`config.mk`:
```
export PLATFORM = ihp-sg13g2
export DESIGN_NAME = sc_to_binary
export DESIGN_NICKNAME = d
export VERILOG_FILES = /design/src/rtl/sc_pkg.sv /design/src/rtl/sc_window_counter.sv /design/src/rtl/sc_to_binary.sv
export SDC_FILE = /design/constraint.sdc
export NUM_CORES = 1
export LEC_CHECK = 0
export BUFFER_PORTS_ARGS = -buffer_cell sg13g2_buf_4
export CAP_MARGIN = 20
export CORE_ASPECT_RATIO = 1.75
export CORE_UTILIZATION = 35
export CTS_BUF_LIST = sg13g2_buf_4 sg13g2_buf_8 sg13g2_buf_16
export DETAILED_ROUTE_END_ITERATION = 8
export PLACE_DENSITY = 0.61
export SYNTH_ARGS = -nofsm -noshare
export SYNTH_HDL_FRONTEND = slang
export SYNTH_SLANG_ARGS = --single-unit
```
`constraint.sdc`:
```
create_clock -name clk -period 2.6 [get_ports clk]
set_clock_uncertainty 0.1 [all_clocks]
set_input_delay 0.13 -clock clk [delete_from_list [all_inputs] [get_ports clk]]
set_output_delay 0.13 -clock clk [all_outputs]
set_load 0.02 [all_outputs]
```
`src/rtl/sc_pkg.sv`:
```
// ---------------------------------------------------------------------------
// sc_pkg -- shared definitions for the stochastic-computing datapath.
//
// Holds the stochastic stream length constant and the FSM state encoding
// used by the stochastic-to-binary decoder (and the matching converter).
// ---------------------------------------------------------------------------
package sc_pkg;

  // Binary width of stochastic values; a window carries 2**SC_LENGTH-1 bits.
  localparam int SC_LENGTH = 8;

  typedef enum logic [1:0] {
    IDLE  = 2'd0,
    COUNT = 2'd1,
    DONE  = 2'd2
  } sc_state_e;

endpackage : sc_pkg

```
`src/rtl/sc_window_counter.sv`:
```
// ---------------------------------------------------------------------------
// sc_window_counter -- counts qualified bits and ones within one window.
//
// Ports:
//   clk     in   clock, rising edge
//   reset   in   synchronous active-high reset, clears both counters
//   clear   in   clears both counters (start of a new window)
//   enable  in   consume bit_in this edge (qualified bit)
//   bit_in  in   stochastic bit to accumulate
//   ones    out  number of ones consumed so far in the window
//   last    out  the next qualified bit is the final bit of the window
// ---------------------------------------------------------------------------
module sc_window_counter
  import sc_pkg::*;
#(
  parameter int WIDTH = SC_LENGTH
) (
  input  logic             clk,
  input  logic             reset,
  input  logic             clear,
  input  logic             enable,
  input  logic             bit_in,
  output logic [WIDTH-1:0] ones,
  output logic             last
);

  // Index of the final qualified bit: 2**WIDTH-2 counted bits precede it.
  localparam logic [WIDTH-1:0] LAST_IDX = {{(WIDTH-1){1'b1}}, 1'b0};

  logic [WIDTH-1:0] bit_cnt_reg;
  logic [WIDTH-1:0] ones_reg;

  // ones_reg can reach at most 2**WIDTH-1 (after the final bit), so it
  // never wraps within a window.
  always_ff @(posedge clk) begin
    if (reset || clear) begin
      bit_cnt_reg <= '0;
      ones_reg    <= '0;
    end else if (enable) begin
      bit_cnt_reg <= bit_cnt_reg + 1'b1;
      ones_reg    <= ones_reg + {{(WIDTH-1){1'b0}}, bit_in};
    end
  end

  assign ones = ones_reg;
  assign last = (bit_cnt_reg == LAST_IDX);

endmodule : sc_window_counter

```
`src/rtl/sc_to_binary.sv`:
```
// ---------------------------------------------------------------------------
// sc_to_binary -- decodes a stochastic bitstream into a binary ones count.
//
// After a start request, 2**WIDTH-1 qualified bits (sc_valid=1) are
// accumulated; the ones count is then presented on bnum with out_valid until
// the consumer accepts it with out_ready.
//
// Ports:
//   clk        in   clock, rising edge
//   reset      in   synchronous active-high reset
//   start      in   begin a window (only honoured when idle)
//   sc_bit     in   stochastic bit
//   sc_valid   in   sc_bit qualifier
//   bnum       out  decoded value, held until the next window completes
//   out_valid  out  bnum holds a result not yet accepted
//   out_ready  in   consumer accepts bnum
//   busy       out  window in progress or result pending
// ---------------------------------------------------------------------------
module sc_to_binary
  import sc_pkg::*;
#(
  parameter int WIDTH = SC_LENGTH
) (
  input  logic             clk,
  input  logic             reset,
  input  logic             start,
  input  logic             sc_bit,
  input  logic             sc_valid,
  output logic [WIDTH-1:0] bnum,
  output logic             out_valid,
  input  logic             out_ready,
  output logic             busy
);

  sc_state_e        state_reg, state_next;
  logic [WIDTH-1:0] bnum_reg, bnum_next;
  logic             out_valid_reg, out_valid_next;

  logic             cnt_clear;
  logic             cnt_enable;
  logic [WIDTH-1:0] cnt_ones;
  logic             cnt_last;

  sc_window_counter #(
    .WIDTH (WIDTH)
  ) u_window_counter (
    .clk    (clk),
    .reset  (reset),
    .clear  (cnt_clear),
    .enable (cnt_enable),
    .bit_in (sc_bit),
    .ones   (cnt_ones),
    .last   (cnt_last)
  );

  always_ff @(posedge clk) begin
    if (reset) begin
      state_reg     <= IDLE;
      bnum_reg      <= '0;
      out_valid_reg <= 1'b0;
    end else begin
      state_reg     <= state_next;
      bnum_reg      <= bnum_next;
      out_valid_reg <= out_valid_next;
    end
  end

  always_comb begin
    state_next     = state_reg;
    bnum_next      = bnum_reg;
    out_valid_next = out_valid_reg;
    cnt_clear      = 1'b0;
    cnt_enable     = 1'b0;

    unique case (state_reg)
      IDLE: begin
        if (start) begin
          cnt_clear  = 1'b1;
          state_next = COUNT;
        end
      end

      COUNT: begin
        if (sc_valid) begin
          cnt_enable = 1'b1;
          // The final bit is folded in directly so the result is registered
          // on the same edge that consumes it.
          if (cnt_last) begin
            bnum_next      = cnt_ones + {{(WIDTH-1){1'b0}}, sc_bit};
            out_valid_next = 1'b1;
            state_next     = DONE;
          end
        end
      end

      DONE: begin
        if (out_ready) begin
          out_valid_next = 1'b0;
          state_next     = IDLE;
        end
      end

      default: begin
        state_next     = IDLE;
        out_valid_next = 1'b0;
      end
    endcase
  end

  assign bnum      = bnum_reg;
  assign out_valid = out_valid_reg;
  assign busy      = (state_reg == COUNT) || (state_reg == DONE);

endmodule : sc_to_binary
```
`ihp-sg13g2_excerpts/config.mk`:
```
# Some lines of ihp-sg13g2/config.mk
# The design's config.mk overrides what is set with ?=.
export DONT_USE_CELLS += \
sg13g2_lgcp_1 \
sg13g2_sighold \
sg13g2_slgcp_1 \
sg13g2_dfrbp_2
export IO_PLACER_V ?= Metal2
export IO_PLACER_H ?= Metal3
export CORE_MARGIN ?= 17.5
export PLACE_DENSITY ?= 0.65
export MIN_ROUTING_LAYER    ?= Metal2
export MAX_ROUTING_LAYER    ?= Metal5
```
`ihp-sg13g2_excerpts/tech.lef`:
```
# Some lines of ihp-sg13g2/lef/sg13g2_tech.lef
LAYER Metal1
  TYPE ROUTING ;
  DIRECTION HORIZONTAL ;
  PITCH 0.42 ;
  WIDTH 0.16 ;
END Metal1
LAYER Metal2
  TYPE ROUTING ;
  DIRECTION VERTICAL ;
  PITCH 0.48 ;
  WIDTH 0.20 ;
END Metal2
LAYER Metal3
  TYPE ROUTING ;
  DIRECTION HORIZONTAL ;
  PITCH 0.42 ;
  WIDTH 0.20 ;
END Metal3
LAYER Metal4
  TYPE ROUTING ;
  DIRECTION VERTICAL ;
  PITCH 0.48 ;
  WIDTH 0.20 ;
END Metal4
LAYER Metal5
  TYPE ROUTING ;
  DIRECTION HORIZONTAL ;
  PITCH 0.42 ;
  WIDTH 0.20 ;
END Metal5
# Some lines of ihp-sg13g2/lef/sg13g2_stdcell.lef
SITE CoreSite
  CLASS CORE ;
  SIZE 0.48 BY 3.78 ;
END CoreSite
```
`ihp-sg13g2_excerpts/setRC.tcl`:
```
# Some lines of ihp-sg13g2/setRC.tcl
# kohm/um and pF/um, for estimates until the routed wires are extracted.
set_layer_rc -layer Metal2 -resistance 2.53519E-03 -capacitance 1.69121E-04
set_layer_rc -layer Metal3 -resistance 1.54329E-03 -capacitance 1.82832E-04
set_layer_rc -layer Metal4 -resistance 6.31424E-04 -capacitance 1.66454E-04
set_layer_rc -layer Metal5 -resistance 6.84051E-04 -capacitance 8.57431E-05
set_wire_rc -signal -resistance 2.07259E-03 -capacitance 1.73072E-04
set_wire_rc -clock -resistance 2.48603E-03 -capacitance 1.44812E-04
```
`ihp-sg13g2_excerpts/cells.lib`:
```
/* Excerpt of the cell library that the flow read, with its values unchanged. Cells: for some kinds
   of gate, the type with the most total area after synthesis of the first run. Some cells of the
   worst setup path after layout of the first run are included. Delay tables are given for some arcs
   of that path, cut to the rows and columns near its slews and loads. Other cells, attributes and
   tables are omitted. */
/* ihp-sg13g2/lib/sg13g2_stdcell_typ_1p20V_25C.lib */
library (sg13g2_stdcell_typ_1p20V_25C) {
  delay_model : table_lookup;
  capacitive_load_unit (1,pf);
  leakage_power_unit : "1pW";
  time_unit : "1ns";
  voltage_unit : "1V";
  input_threshold_pct_fall : 50;
  input_threshold_pct_rise : 50;
  nom_temperature : 25;
  nom_voltage : 1.2;
  output_threshold_pct_fall : 50;
  output_threshold_pct_rise : 50;
  slew_lower_threshold_pct_fall : 20;
  slew_lower_threshold_pct_rise : 20;
  slew_upper_threshold_pct_fall : 80;
  slew_upper_threshold_pct_rise : 80;
  operating_conditions (sg13g2_stdcell_typ_1p20V_25C) {
    process : 1;
    temperature : 25;
    voltage : 1.2;
  }
  lu_table_template (TIMING_DELAY_7x7ds1) {
    variable_1 : input_net_transition;
    variable_2 : total_output_net_capacitance;
  }
  cell (sg13g2_a21oi_2) {
    area : 14.5152;
    pin (Y) {
      direction : "output";
      function : "!((A1*A2)+B1)";
      timing () {
        related_pin : "A1";
        timing_sense : negative_unate;
        timing_type : combinational;
        cell_fall (TIMING_DELAY_7x7ds1) {
          index_1 ("0.0186, 0.0966");
          index_2 ("0.001, 0.0468");
          values ( \
            "0.0360945, 0.133629", \
            "0.0637239, 0.17566" \
          );
        }
      }
    }
    pin (A1) {
      direction : "input";
      capacitance : 0.00581304;
    }
    pin (A2) {
      direction : "input";
      capacitance : 0.00608028;
    }
    pin (B1) {
      direction : "input";
      capacitance : 0.00564011;
    }
  }
  cell (sg13g2_buf_1) {
    area : 7.2576;
    pin (X) {
      direction : "output";
      function : "A";
      timing () {
        related_pin : "A";
        timing_sense : positive_unate;
        timing_type : combinational;
        cell_rise (TIMING_DELAY_7x7ds1) {
          index_1 ("0.0966, 0.174, 0.3294");
          index_2 ("0.039, 0.0648");
          values ( \
            "0.192875, 0.26469", \
            "0.214343, 0.286279", \
            "0.246186, 0.317797" \
          );
        }
      }
    }
    pin (A) {
      direction : "input";
      capacitance : 0.00226339;
    }
  }
  cell (sg13g2_dfrbpq_1) {
    area : 48.9888;
    cell_leakage_power : 510.516;
    pin (Q) {
      direction : "output";
      function : "IQ";
      timing () {
        related_pin : "CLK";
        timing_sense : non_unate;
        timing_type : rising_edge;
        cell_rise (TIMING_DELAY_7x7ds1) {
          index_1 ("0.0186, 0.0966");
          index_2 ("0.0234, 0.039");
          values ( \
            "0.221556, 0.264872", \
            "0.259702, 0.303134" \
          );
        }
      }
    }
    pin (CLK) {
      direction : "input";
      capacitance : 0.00276968;
    }
    pin (D) {
      direction : "input";
      capacitance : 0.00141962;
    }
    pin (RESET_B) {
      direction : "input";
      capacitance : 0.00508666;
    }
    ff (IQ,IQN) {
      clear : "RESET_B'";
      clocked_on : "CLK";
      next_state : "D";
    }
  }
  cell (sg13g2_nand2b_1) {
    area : 9.072;
    pin (Y) {
      direction : "output";
      function : "!(!A_N*B)";
      timing () {
        related_pin : "A_N";
        timing_sense : positive_unate;
        timing_type : combinational;
        cell_rise (TIMING_DELAY_7x7ds1) {
          index_1 ("0.0966, 0.174");
          index_2 ("0.001, 0.0234");
          values ( \
            "0.0854411, 0.151485", \
            "0.106475, 0.173123" \
          );
        }
      }
    }
    pin (A_N) {
      direction : "input";
      capacitance : 0.00224218;
    }
    pin (B) {
      direction : "input";
      capacitance : 0.00302537;
    }
  }
  cell (sg13g2_nand3b_1) {
    area : 12.7008;
    pin (Y) {
      direction : "output";
      function : "!(!A_N*B*C)";
      timing () {
        related_pin : "C";
        timing_sense : negative_unate;
        timing_type : combinational;
        cell_fall (TIMING_DELAY_7x7ds1) {
          index_1 ("0.0966, 0.174, 0.3294");
          index_2 ("0.001, 0.0234");
          values ( \
            "0.0852217, 0.226951", \
            "0.10193, 0.253028", \
            "0.125252, 0.297875" \
          );
        }
      }
    }
    pin (A_N) {
      direction : "input";
      capacitance : 0.00222256;
    }
    pin (B) {
      direction : "input";
      capacitance : 0.00297309;
    }
    pin (C) {
      direction : "input";
      capacitance : 0.00298984;
    }
  }
  cell (sg13g2_nor2_1) {
    area : 7.2576;
    cell_leakage_power : 82.9235;
    pin (Y) {
      direction : "output";
      function : "!(A+B)";
    }
    pin (A) {
      direction : "input";
      capacitance : 0.00304068;
    }
    pin (B) {
      direction : "input";
      capacitance : 0.00291906;
    }
  }
  cell (sg13g2_nor4_2) {
    area : 21.7728;
    pin (Y) {
      direction : "output";
      function : "!(A+B+C+D)";
      timing () {
        related_pin : "A";
        timing_sense : negative_unate;
        timing_type : combinational;
        cell_rise (TIMING_DELAY_7x7ds1) {
          index_1 ("0.0186, 0.0966, 0.174");
          index_2 ("0.001, 0.0468");
          values ( \
            "0.111204, 0.386114", \
            "0.13666, 0.41212", \
            "0.153314, 0.431654" \
          );
        }
      }
    }
    pin (A) {
      direction : "input";
      capacitance : 0.00575888;
    }
    pin (B) {
      direction : "input";
      capacitance : 0.00571716;
    }
    pin (C) {
      direction : "input";
      capacitance : 0.00567206;
    }
    pin (D) {
      direction : "input";
      capacitance : 0.00553397;
    }
  }
  cell (sg13g2_xnor2_1) {
    area : 14.5152;
    cell_leakage_power : 194.767;
    pin (Y) {
      direction : "output";
      function : "!(A^B)";
    }
    pin (A) {
      direction : "input";
      capacitance : 0.00562179;
    }
    pin (B) {
      direction : "input";
      capacitance : 0.00508831;
    }
  }
}
```
======== After elaboration in Yosys (flattened, before gate mapping) ========
Cells that the tools add are included.
word-level totals
  latch bits .............................. 0
  word-level logic and storage cells ...... 34
  input bits .............................. 6
  bits in writable memories ............... 0
  memory bits (read-only) ................. 0
  output and inout port bits .............. 10
  flip-flop bits (word level) ............. 27
  memories kept ........................... 0
cells by class
  div/mod/pow operators ................... 0
  reductions and logical operators ........ 6
  $add $sub $neg .......................... 2
  shift operators ......................... 0
  eq/ne operators ......................... 7
  multipliers ............................. 0
  magnitude comparators ................... 0
  bitwise operators ....................... 1
  mux-type cells .......................... 13
operators with widths
  operator                                                                count
  8-bit by 1-bit adder with 8-bit output                                  1
  8-bit by 1-bit adder with 8-bit output (second input constant)          1
  8-bit equality test (second input constant)                             1
  2-bit two-way mux                                                       4
  2-bit inequality test (second input constant)                           4
  4-bit AND reduction                                                     2
  1-bit two-way mux                                                       7
  2-bit one-hot mux with 3 select lines                                   1
  1-bit one-hot mux with 3 select lines                                   1
  3-bit AND reduction                                                     1
  2-bit by 1-bit equality test with 1-bit output (second input constant)  1
  2-bit equality test (second input constant)                             1
  2-bit zero test                                                         1
  1-bit logical OR                                                        2
  1-bit NOT                                                               1

======== Depth between registers and ports, before layout ========
Gate-level depths: netlist of the first run.
  word-level depth ........................ 4
  gate-level depth with buffers ........... 6
  gate-level depth less buffers ........... 4

======== By module ========
Synthesis of the first run repeated with hierarchy kept, for this count alone.
unflattened totals
  cells, all modules ...................... 148
  area, all modules ....................... 2,536.5 µm²
by module, submodules not included
  module             cells an instance  area an instance (µm²)  times used
  sc_window_counter  84                 1,458.8                 1
  sc_to_binary       64                 1,077.8                 1

======== Worst setup path before layout of the first run ========
OpenSTA, ideal clock, no wires.
  path type ............................... register to register
  start point ............................. reg state_reg[0]
  end point ............................... reg bnum_reg[3], in the netlist bnum[3]
  stages on the path, launching flop included .. 7
  period minus slack after synthesis ...... 1.220 ns
  data required time ...................... 2.380 ns
  data arrival time ....................... 1.000 ns
  buffers on the path ..................... 2
  setup time .............................. 0.120 ns
  path slack .............................. 1.380 ns
  cell sequence ........................... dfrbpq_1 -> nand3b_1 -> buf_4 -> nor4_2 -> buf_8 -> nand2_2 -> a21oi_2
on the way
  word-level cells in the longest chain between the ends .. 2
ends and longest elaborated chain
  what                                            RTL line            RTL
  from (decl)                                     sc_to_binary.sv:35  sc_state_e state_reg, state_next;
  from (signal assigned)                          sc_to_binary.sv:62  state_reg <= state_next;
  2-bit by 1-bit equality test with 1-bit output  sc_to_binary.sv:75  unique case (state_reg)
  3-bit AND reduction (no source line)            --
  to (signal assigned)                            sc_to_binary.sv:63  bnum_reg <= bnum_next;
  to (decl)                                       sc_to_binary.sv:36  logic [WIDTH-1:0] bnum_reg, bnum_next;
No other way between the ends.
A chain may end at the register's enable or synchronous reset.

======== Worst setup path in the final report of the first run ========
  start point ............................. reg state_reg[0]
  end point ............................... reg bnum_reg[0], in the netlist bnum[0]
Same word-level chain as after synthesis.

======== The excerpt's cells in the synthesized netlist of the first run ========
instances and area
  cell type                      count  area of all instances (µm²)
  dfrbpq_1                       27     1,322.7
  xnor2_1                        23     333.8
  nor2_1                         29     210.5
  a21oi_2                        4      58.1
  nand2b_1                       6      54.4
  buf_1                          3      21.8
  nor4_2                         1      21.8
  nand3b_1                       1      12.7
  types not in the excerpt (13)  53     499.0
  all cells                      147    2,534.7

======== Cell delays on the worst setup path of the routed design of the first run ========
Extracted parasitics: loads include the wires, and delays are computed at the effective capacitance, not at the whole load.
launch
  path type ............................... register to register
  launch clock arrival .................... 0.1918 ns
arc by arc
  cell type  timing arc  edge in and out  wire delay to the input (ns)  input slew (ns)  load capacitance (pF)  cell delay (ns)
  dfrbpq_1   CLK->Q      rise->rise       0.0000                        0.0459           0.0339                 0.2636
  nand3b_1   C->Y        rise->fall       0.0008                        0.1428           0.0125                 0.1706
  nor4_2     A->Y        fall->rise       0.0001                        0.1312           0.0229                 0.2765
  buf_1      A->X        rise->rise       0.0002                        0.2458           0.0399                 0.2313
  nand2b_1   A_N->Y      rise->rise       0.0006                        0.1685           0.0084                 0.1268
  a21oi_2    A1->Y       rise->fall       0.0001                        0.0495           0.0023                 0.0500
end of the path
  data arrival time ....................... 1.3125 ns
  data required time ...................... 2.5841 ns
  path slack .............................. 1.2715 ns

==> results of run 1 <==
[cell usage in the layout, fill, tap and decap left out]
cell / Yosys / routed
a21oi_1: 6 / 6
a21oi_2: 4 / 4
buf_1: 3 / 6
buf_4: 1 / 20
dfrbpq_1: 27 / 27
dlygate4sd3_1: 0 / 1
inv_1: 6 / 7
nand2_1: 7 / 7
nand2_2: 4 / 4
nand2b_1: 6 / 6
nand3_1: 4 / 4
nand3b_1: 1 / 1
nand4_1: 3 / 3
nor2_1: 29 / 29
nor3_1: 6 / 6
nor4_1: 6 / 6
nor4_2: 1 / 1
o21ai_1: 6 / 6
tiehi: 1 / 27
xnor2_1: 23 / 23
xor2_1: 2 / 2
[path summary, 6_finish.rpt]
path / end / slack (ns) / cells past startpoint
max reg2reg: bnum[0] / 1.27 / 5
max: bnum[0] / 1.27 / 5
min reg2reg: bnum[3] / 0.22 / 2
min: state_reg[0] / 0.03 / 3
[report_power, final]
part | total, W | internal, W | switching [W]
Clock | 0.000158 | 0.0000723 | 0.0000858
Sequential | 0.000564 | 0.000562 | 0.00000204
Combinational | 0.0000265 | 0.00000969 | 0.0000168
Total | 0.000749 | 0.000644 | 0.000105
[layer usage]
metal / vias up / routed length (um) / GRT usage, %
Metal1: 579 / - / -
Metal2: 409 / 2230 / 10.6
Metal3: 11 / 1360 / 5.51
Metal4: 0 / 34 / 0
Metal5: - / 0 / 0
[per-stage QoR]
| stage | cell area [um^2] | hold slack [ns] | std cells |
|---|---|---|---|
| 2_1_floorplan | 2720 | 0.0799 | 173 |
| 3_3_place_gp | 2920 | 0.199 | 189 |
| 3_5_place_dp | 2920 | 0.206 | 189 |
| 4_1_cts | 3020 | 0.0267 | 196 |
| 5_1_grt | 3020 | 0.0349 | 196 |
| 6_report | 3020 | 0.0301 | 196 |
[worst max-delay path, cell delays in order (launching register included)]
cell,delay [ns]
dfrbpq_1,0.26
nand3b_1,0.17
nor4_2,0.28
buf_1,0.23
nand2b_1,0.13
a21oi_2,0.05
[cell families (layout without fill, tap and decap cells)]
logic type,count (synthesis),count (layout)
DFF,27,27
buffers and inverters,11,34
and+or+nand+nor,67,67
other,1,27
AOI/OAI and AO/OA,16,16
xor gates and xnor gates,25,25
[layout make-up]
type | instances | share of cell area (%)
Timing Repair Buffer | 22 | 9.19
Clock buffer | 5 | 2.40
Sequential cell | 27 | 43.8
Inverter | 6 | 1.08
Tie cell | 27 | 6.49
Multi-Input combinational cell | 108 | 36.8
Clock inverter | 1 | 0.180
==> key figures, run 1 <==
Status
  • Status: complete, no violations

Clocking
  • Postcts setup bufs: 0
  • Worst-skew pair later-pin latency: 0.20 ns
  • Clk slew on worst S/H paths: 0.05 ns
  • # hold bufs at CTS: 1
  • Resized Gates After CTS: 0
  • # clock sinks: 27
  • H-tree Lvls: 2
  • CTS Buf Count: 5
  • Clk root buf: buf_4
  • CTS tree: built
  • Clock Tree Buf Depth: 2

Critical path
  • CP Launch Point: state_reg[0]
  • CP Class: reg2reg
  • Req. time, crit path: 2.58 ns
  • Data arrival, critical path: 1.31 ns
  • Critical path launch point type: flop
  • Crit end category: flop
  • Crit-path max FO: 8
  • Reg-to-reg startpoint: state_reg[0]

Detailed routing
  • Via-to-Cell Ratio: 5.10
  • Via Count: 999
  • Final wirelength: 3630 um
  • First drt pass iteration count: 4
  • DR DRC count: 0
  • DRT antenna net count: 0
  • Drt first-iter violations: 37
  • DR WL/cell: 18.5 um

Yosys
  • Cells after Synth: 147
  • Most frequent cell after synthesis: nor2_1
  • Area leader, netlist: dfrbpq_1
  • Compound-cell area share of the yosys netlist: 6.59%
  • Yosys reg bits: 27
  • Mux share of post-synthesis cell area: 0%
  • XOR/XNOR Fraction of Synth Area: 14.3%
  • Syn. warnings: 1
  • Seq/Total Area, Yosys: 52.2%
  • Largest family of logic cells by synthesized area: simple AND/OR/NAND/NOR gates
  • Synth top area cells: dfrbpq_1, xnor2_1, nor2_1, nor4_1, a21oi_2
  • Simple-gate share of the synthesized area: 23.0%
  • Cell Area, Synth: 0.00253 mm^2
  • Synth top area share: 52.2%
  • Dominant synthesized flop cell: dfrbpq_1
  • Synth top cells by count: nor2_1, dfrbpq_1, xnor2_1
  • Post-Syn Area per Cell: 17.2 um^2
  • Unique masters post-synth: 21

Floorplanning
  • Die X: 99.3 um
  • Tap cells: 0
  • Die height: 148 um
  • Die ar.: 0.0147 mm^2
  • Initial Util: 36.2%
  • # rows: 29
  • Core area: 0.00700 mm^2
  • Top Ports: 16

Global route
  • GRT Util Overall: 3.90%
  • Overflow after GRT: 0
  • Initial antenna violation count: 0
  • First-pass GRT wire length: 6110 um
  • Vias in the first global route: 1041
  • Largest net degree at the start of global routing: 9

Timing
  • Slew margin rel.: 87.7%
  • Final Cycle Share: 51.1%
  • Final worst slack: 1.27 ns
  • Final Hold Fails: 0
  • Fmax: 753 MHz
  • Final Setup Violations: 0
  • Setup TNS: 0 ns
  • Count of final max-slew check failures: 0
  • Slew @ Worst Pin: 0.308 ns
  • Min Tclk post-route: 1.33 ns
  • RSZ-0062 raised after global routing: no
  • Max-fanout violation count: 0

Cells and area
  • Total area of sequential cells: 0.00132 mm^2
  • Share of cells above drive strength 1: 14.8%
  • Filler instances: 439
  • Final net count: 203
  • Final core utilization: 43.1%
  • Multi-input logic area: 0.00111 mm^2
  • N_diodes: 0
  • P&R area growth vs syn: 19.1%

Min path
  • Hold wc startpoint: start
  • Worst hold path class: in2reg

Power and ir drop
  • Pwr dens: 248 mW/mm^2
  • Peak supply drop: 2.00 mV
  • Total power: 0.000749 W
  • Lkg Pwr: 256 nW

Job
  • Maxcap violations: 0

Placement
  • Gp weighted congestion: 0.439
  • Dpl ws: 1.27 ns
  • Post-DP HPWL: 2890 um
  • Port buffer count: 15
No activity file was read; power rests on OpenSTA's default activity.
==> run 2, diff against run 1 <==
--- a/config.mk
+++ b/config.mk
@@ -11,7 +11,7 @@
 export CORE_UTILIZATION = 35
 export CTS_BUF_LIST = sg13g2_buf_4 sg13g2_buf_8 sg13g2_buf_16
 export DETAILED_ROUTE_END_ITERATION = 8
-export PLACE_DENSITY = 0.61
+export PLACE_DENSITY = 0.63
 export SYNTH_ARGS = -nofsm -noshare
 export SYNTH_HDL_FRONTEND = slang
 export SYNTH_SLANG_ARGS = --single-unit
==> constraint.sdc (replaced) <==
create_clock -name clk -period 1.1 [get_ports clk]
set_clock_uncertainty 0.1 [all_clocks]
set_input_delay 0.055 -clock clk [delete_from_list [all_inputs] [get_ports clk]]
set_output_delay 0.055 -clock clk [all_outputs]
set_load 0.02 [all_outputs]
==> run 2 against run 1 <==
  * Core utilization grew 5.5 points
  * Worst hold slack lost 0.0076 ns
  * Largest power group unchanged
  * Combinational power grew to 3.1 times the previous value
  * Critical path type unchanged
  * Final cell count grew 14%
  * Global-route usage is essentially flat
  * Total power grew 140%
  * Die area is the same
  * Critical path depth grew 1
  * First-iteration DRC count grew 57%
  * Via count grew 9.4%
==> key figures, run 2 (same netlist as run 1, synthesis figures left out) <==
Status
  • Status: complete, no violations (unchanged)

Critical path
  • Reg-to-reg startpoint: state_reg[1] (was state_reg[0])
  • FF-to-FF path depth: 6 (was 5)
  • Reg2reg end: bnum[3] (was bnum[0])
  • Crit-path max FO: 8 (unchanged)
  • Req. time, crit path: 1.08 ns (was 2.58 ns)
  • Data arrival, critical path: 1.08 ns (was 1.31 ns)
  • Critical path launch point type: flop (unchanged)
  • R2R Setup Slk: 0.001 ns (was 1.27 ns)
  • CP Launch Point: state_reg[1] (was state_reg[0])
  • CP Class: reg2reg (unchanged)
  • Crit end category: flop (unchanged)

Timing
  • Slew margin rel.: 91.3% (was 87.7%)
  • Final Cycle Share: 99.9% (was 51.1%)
  • Fmax: 910 MHz (was 753 MHz)
  • Max-fanout violation count: 0 (unchanged)
  • Min Tclk post-route: 1.10 ns (was 1.33 ns)
  • Final Hold Fails: 0 (unchanged)
  • Count of final max-slew check failures: 0 (unchanged)
  • Final Setup Violations: 0 (unchanged)
  • RSZ-0062 raised after global routing: yes (was no)
  • Slew @ Worst Pin: 0.219 ns (was 0.308 ns)

Detailed routing
  • Final wirelength: 3820 um (was 3630 um)
  • DR DRC count: 0 (unchanged)
  • DRT antenna net count: 0 (unchanged)
  • Detail Route Metal4 WL: 55 um (was 34 um)
  • First drt pass iteration count: 3 (was 4)
  • Via-to-Cell Ratio: 4.90 (was 5.10)
  • Metal3 WL: 1420 um (was 1360 um)
  • Via Count: 1093 (was 999)
  • Metal2 WL: 2350 um (was 2230 um)
  • DR WL/cell: 17.1 um (was 18.5 um)
  • Drt first-iter violations: 58 (was 37)

Cells and area
  • Share of cells above drive strength 1: 23.8% (was 14.8%)
  • Final net count: 228 (was 203)
  • Filler instances: 425 (was 439)
  • Most frequent cells in the layout: nor2_1, tiehi, buf_4, xnor2_1, dfrbpq_1 (was nor2_1, dfrbpq_1, tiehi, xnor2_1, buf_4)
  • Final core utilization: 48.6% (was 43.1%)
  • P&R area growth vs syn: 34.3% (was 19.1%)
  • Design Area, Final: 0.00340 mm^2 (was 0.00302 mm^2)
  • Most common cell after layout, fill and taps aside: nor2_1 (unchanged)
  • N_diodes: 0 (unchanged)

Clocking
  • Clk root buf: buf_4 (unchanged)
  • H-tree Lvls: 2 (unchanged)
  • CTS tree: built (unchanged)
  • Worst-skew pair later-pin latency: 0.20 ns (about the same)
  • # clock sinks: 27 (unchanged)
  • Clock Tree Buf Depth: 2 (unchanged)
  • CTS Buf Count: 5 (unchanged)
  • Clk slew on worst S/H paths: 0.06 ns (was 0.05 ns)

Floorplanning
  • Tap cells: 0 (unchanged)
  • Core area: 0.00700 mm^2 (unchanged)
  • # rows: 29 (unchanged)
  • Die height: 148 um (unchanged)
  • Die ar.: 0.0147 mm^2 (unchanged)
  • Die X: 99.3 um (unchanged)
  • Initial Util: 36.2% (unchanged)
  • Top Ports: 16 (unchanged)

Power and ir drop
  • Lkg Pwr: 237 nW (was 256 nW)
  • Internal power: 0.00154 W (was 0.000644 W)
  • Pwr dens: 531 mW/mm^2 (was 248 mW/mm^2)
  • Peak supply drop: 7.09 mV (was 2.00 mV)
  • Sequential Power Share: 73.6% (was 75.3%)
  • Clk network pwr share: 21.8% (was 21.1%)
  • Logic pwr share: 4.6% (was 3.5%)
  • NetSw: 0.000268 W (was 0.000105 W)
  • Sw Ratio: 14.8% (was 14.0%)

Job
  • Maxcap violations: 0 (unchanged)

Global route
  • Overflow after GRT: 0 (unchanged)
  • First-pass GRT wire length: 6200 um (was 6110 um)
  • Vias in the first global route: 1127 (was 1041)
  • Initial antenna violation count: 0 (unchanged)
  • Largest net degree at the start of global routing: 9 (unchanged)
  • GRT Util Overall: 3.89% (was 3.90%)

Min path
  • Hold path depth: 5 (was 3)
  • Hold wc startpoint: sc_bit (was start)
  • Hold EP: u_window_counter.ones[0] (was state_reg[0])
  • Worst hold path class: in2reg (unchanged)

Placement
  • Post-DP HPWL: 2830 um (was 2890 um)
  • Placed Area: 0.00308 mm^2 (was 0.00292 mm^2)
  • Gp weighted congestion: 0.436 (was 0.439)
  • Port buffer count: 15 (unchanged)
-- run 2: worst max path at each step --
stage / slack, ns / endpoint
after global routing: -0.08 / bnum[3]
after detailed placement: 0.03 / u_window_counter.ones[6]
after CTS: 0.02 / state_reg[1]
final: 0.001 / bnum[3]
after floorplan: -0.05 / bnum[3]
after global placement: 0.04 / bnum[4]
-- run 2: power groups by stage --
stage	sequential, W	clock, W	combinational (W)
after global routing	0.00133	0.000452	0.0000919
after CTS	0.00133	0.000408	0.0000769
final	0.00133	0.000395	0.0000831
after detailed placement	0.00135	0	0.0000677
after global placement	0.00135	0	0.0000675
after floorplan	0.00135	0	0.0000364
-- run 2: critical path, stage by stage, from the launching register on --
cell,delay [ns]
dfrbpq_1,0.18
nand3b_1,0.16
nor4_2,0.19
buf_4,0.16
buf_1,0.08
nand2b_1,0.08
a21oi_2,0.05
-- run 2: through the flow --
step	setup TNS, ns	worst slack (ns)	instances	total power, W	hold slack [ns]
final	0	0.00126	223	0.00181	0.0225
after global routing	-0.476	-0.0843	223	0.00187	0.0185
after CTS	0	0.0153	218	0.00181	0.0175
after detailed placement	0	0.0301	206	0.00142	0.128
after global placement	0	0.0429	206	0.00142	0.129
after floorplan	-0.295	-0.0493	173	0.00139	0.00490
-- run 2: cell type report --
type / count / area [um^2] / share of cell area (%)
Tie cell: 27 / 196 / 5.76
Clock buffer: 5 / 72.6 / 2.13
Inverter: 6 / 32.7 / 0.959
Sequential cell: 27 / 1330 / 39.1
Clock inverter: 3 / 16.3 / 0.480
Timing Repair Buffer: 47 / 552 / 16.2
Multi-Input combinational cell: 108 / 1200 / 35.4
-- run 2: timing repair --
action                                  4_1_cts  5_1_grt
hold buffers                                  4        0
setup buffers                                 0        5
gates resized for setup                       0       19
endpoints found under the hold margin         7        0
endpoints found under the setup margin        0       18
-- run 2: layer usage --
metal   up-vias  GRT usage, %  share of wire, %
Metal1      630             -                 -
Metal2      453          10.6                62
Metal3       10          5.48                37
Metal4        0             0               1.4
Metal5        -             0                 0
==> run 3, diff against run 2 <==
--- a/config.mk
+++ b/config.mk
@@ -8,6 +8,7 @@
 export BUFFER_PORTS_ARGS = -buffer_cell sg13g2_buf_4
 export CAP_MARGIN = 20
 export CORE_ASPECT_RATIO = 1.75
+export CORE_MARGIN = 20
 export CORE_UTILIZATION = 35
 export CTS_BUF_LIST = sg13g2_buf_4 sg13g2_buf_8 sg13g2_buf_16
 export DETAILED_ROUTE_END_ITERATION = 8
==> run 3 against run 2 <==
  * The run now ends with negative setup slack unresolved
  * Total power grew 0.24%
  * Sequential cell count unchanged
  * Core utilization up 0.67 points
  * Count of clock-buffer cells in the layout stayed put
  * Register-to-register slack got worse by 0.04 ns
  * Sequential power is essentially flat
  * Via count is 3.1% higher
  * Routed wire length grew 4.8%
  * Die area increased by 8.6%
  * Largest cell class unchanged
==> key figures, run 3 (same netlist as run 1, synthesis figures left out) <==
Power and ir drop
  • Peak supply drop: 2.53 mV (was 7.09 mV)
  • Internal power: 0.00154 W (about the same)
  • Lkg Pwr: 235 nW (was 237 nW)
  • Sw Ratio: 14.9% (was 14.8%)
  • Pwr dens: 525 mW/mm^2 (was 531 mW/mm^2)
  • NetSw: 0.000270 W (was 0.000268 W)
  • Sequential Power Share: 73.4% (was 73.6%)
  • Clk network pwr share: 21.9% (was 21.8%)
  • Logic pwr share: 4.7% (was 4.6%)

Status
  • Failing checks: negative setup slack
  • Status: finished, violations left (was complete, no violations)

Detailed routing
  • First drt pass iteration count: 4 (was 3)
  • Drt first-iter violations: 49 (was 58)
  • DRT antenna net count: 0 (unchanged)
  • Final wirelength: 4010 um (was 3820 um)
  • DR DRC count: 0 (unchanged)
  • Via-to-Cell Ratio: 4.96 (was 4.90)
  • Via Count: 1127 (was 1093)
  • DR WL/cell: 17.6 um (was 17.1 um)

Timing
  • Count of final max-slew check failures: 0 (unchanged)
  • Slew margin rel.: 92.7% (was 91.3%)
  • Final Cycle Share: 103% (was 99.9%)
  • Final Hold Fails: 0 (unchanged)
  • Max-fanout violation count: 0 (unchanged)
  • Final Setup Violations: 4 (was 0)
  • RSZ-0062 raised after global routing: yes (unchanged)
  • Fmax: 881 MHz (was 910 MHz)
  • Final worst slack: -0.0353 ns (was 0.00126 ns)
  • Slew @ Worst Pin: 0.184 ns (was 0.219 ns)
  • Min Tclk post-route: 1.14 ns (was 1.10 ns)

Global route
  • Overflow after GRT: 0 (unchanged)
  • First-pass GRT wire length: 6390 um (was 6200 um)
  • Initial antenna violation count: 0 (unchanged)
  • Vias in the first global route: 1104 (was 1127)
  • Largest net degree at the start of global routing: 9 (unchanged)
  • GRT Util Overall: 3.72% (was 3.89%)

Clocking
  • Clk root buf: buf_4 (unchanged)
  • Worst-skew pair later-pin latency: 0.20 ns (about the same)
  • Clock Tree Buf Depth: 2 (unchanged)
  • CTS tree: built (unchanged)
  • Clk slew on worst S/H paths: 0.05 ns (was 0.06 ns)
  • H-tree Lvls: 2 (unchanged)
  • CTS Buf Count: 5 (unchanged)
  • # clock sinks: 27 (unchanged)

Critical path
  • Critical path launch point type: flop (unchanged)
  • Req. time, crit path: 1.09 ns (was 1.08 ns)
  • Crit-path max FO: 7 (was 8)
  • Slowest-stage cell, CP: dfrbpq_1 (was nor4_2)
  • FF-to-FF path depth: 7 (was 6)
  • Crit end category: flop (unchanged)
  • Cell Chain, Critical Path: nand3b_1 -> buf_2 -> buf_8 -> buf_1 -> nor4_2 -> xnor2_1 -> nor2_1 (was nand3b_1 -> nor4_2 -> buf_4 -> buf_1 -> nand2b_1 -> a21oi_2)
  • Data arrival, critical path: 1.12 ns (was 1.08 ns)
  • CP Class: reg2reg (unchanged)
  • Reg-to-reg startpoint: state_reg[1] (unchanged)
  • R2R Setup Slk: -0.04 ns (was 0.001 ns)
  • CP peak stage delay: 0.18 ns (was 0.19 ns)
  • Reg2reg end: u_window_counter.bit_cnt_reg[7] (was bnum[3])

Placement
  • Port buffer count: 15 (unchanged)
  • Gp weighted congestion: 0.458 (was 0.436)
  • Post-DP HPWL: 2930 um (was 2830 um)
  • Placed insts: 206 (unchanged)

Cells and area
  • N_diodes: 0 (unchanged)
  • Share of cells above drive strength 1: 25.6% (was 23.8%)
  • Non-filler cells, final: 227 (was 223)
  • Final net count: 232 (was 228)
  • Most frequent cells in the layout: tiehi, nor2_1, xnor2_1, dfrbpq_1, buf_4 (was nor2_1, tiehi, buf_4, xnor2_1, dfrbpq_1)
  • Most common cell after layout, fill and taps aside: tiehi (was nor2_1)
  • Final core utilization: 49.3% (was 48.6%)
  • P&R area growth vs syn: 36.1% (was 34.3%)

Min path
  • Worst hold path class: in2reg (unchanged)
  • Hold EP: u_window_counter.ones[0] (unchanged)
  • Hold wc startpoint: sc_bit (unchanged)
  • Hold path depth: 5 (unchanged)

Job
  • Maxcap violations: 0 (unchanged)

Floorplanning
  • Die X: 104 um (was 99.3 um)
  • Tap cells: 0 (unchanged)
  • Core area: 0.00700 mm^2 (unchanged)
  • Initial Util: 36.2% (unchanged)
  • Die ar.: 0.0159 mm^2 (was 0.0147 mm^2)
  • Die height: 153 um (was 148 um)
  • Top Ports: 16 (unchanged)
  • # rows: 29 (unchanged)
[run 3: cell types whose count changed in the layout (fill, tap and decap cells not counted), moves of 2 or more]
cell	before	now
buf_1	20	22
buf_2	2	4
nor2_1	28	26
nor2_2	1	3
[run 3: power groups by stage]
| stage | combinational, W | clock, W | sequential, W |
|---|---|---|---|
| after CTS | 0.0000748 | 0.000414 | 0.00133 |
| after global routing | 0.0000955 | 0.000442 | 0.00133 |
| after global placement | 0.0000675 | 0 | 0.00135 |
| after detailed placement | 0.0000682 | 0 | 0.00135 |
| after floorplan | 0.0000364 | 0 | 0.00135 |
| final | 0.0000859 | 0.000396 | 0.00133 |
[run 3: layout make-up]
| type | count | area [um^2] |
|---|---|---|
| Clock buffer | 5 | 72.6 |
| Clock inverter | 3 | 16.3 |
| Fill cell | 426 | 3550 |
| Inverter | 6 | 32.7 |
| Multi-Input combinational cell | 108 | 1210 |
| Sequential cell | 27 | 1330 |
| Tie cell | 27 | 196 |
| Timing Repair Buffer | 51 | 593 |
[run 3: through the flow]
step | setup slack [ns] | power (W) | instance area, um^2 | TNS [ns] | hold WS (ns)
5_1_grt | -0.0895 | 0.00187 | 3450 | -0.474 | 0.0285
3_3_place_gp | 0.0430 | 0.00142 | 3080 | 0 | 0.129
2_1_floorplan | -0.0493 | 0.00139 | 2730 | -0.295 | 0.00490
6_report | -0.0353 | 0.00181 | 3450 | -0.0523 | 0.0188
4_1_cts | 0.00192 | 0.00182 | 3210 | 0 | 0.000292
3_5_place_dp | 0.0235 | 0.00142 | 3080 | 0 | 0.131
[run 3: worst max-delay path by stage]
stage                                                from                         endpoint  slack (ns)  cells after the start
final                                        state_reg[1]  u_window_counter.bit_cnt_reg[7]       -0.04                      7
after global routing                         state_reg[0]  u_window_counter.bit_cnt_reg[7]       -0.09                      7
after CTS                 u_window_counter.bit_cnt_reg[5]                     state_reg[1]       0.002                      6
after detailed placement  u_window_counter.bit_cnt_reg[5]                     state_reg[1]        0.02                      6
after global placement    u_window_counter.bit_cnt_reg[5]                          bnum[4]        0.04                      5
after floorplan           u_window_counter.bit_cnt_reg[5]                          bnum[3]       -0.05                      5
[run 3: metal layers]
layer	GRT usage (%)	wire, um	vias to the layer above
Metal1	-	-	638
Metal2	10.9	2410	479
Metal3	4.75	1510	10
Metal4	0	88	0
Metal5	0	0	-
[run 3: repair_timing]
item / in CTS / in global routing
hold buffers: 3 / 1
resized for setup: 0 / 25
setup endpoints to repair: 0 / 19
setup buffers: 0 / 9
endpoints found under the hold margin: 7 / 1
[run 3: critical path: cells and delay by family, from the launching register on]
kind | cells | cell delay (ns)
xor gates and xnor gates | 1 | 0.12
buffers and inverters | 3 | 0.27
DFF | 1 | 0.18
and+or+nand+nor | 3 | 0.35
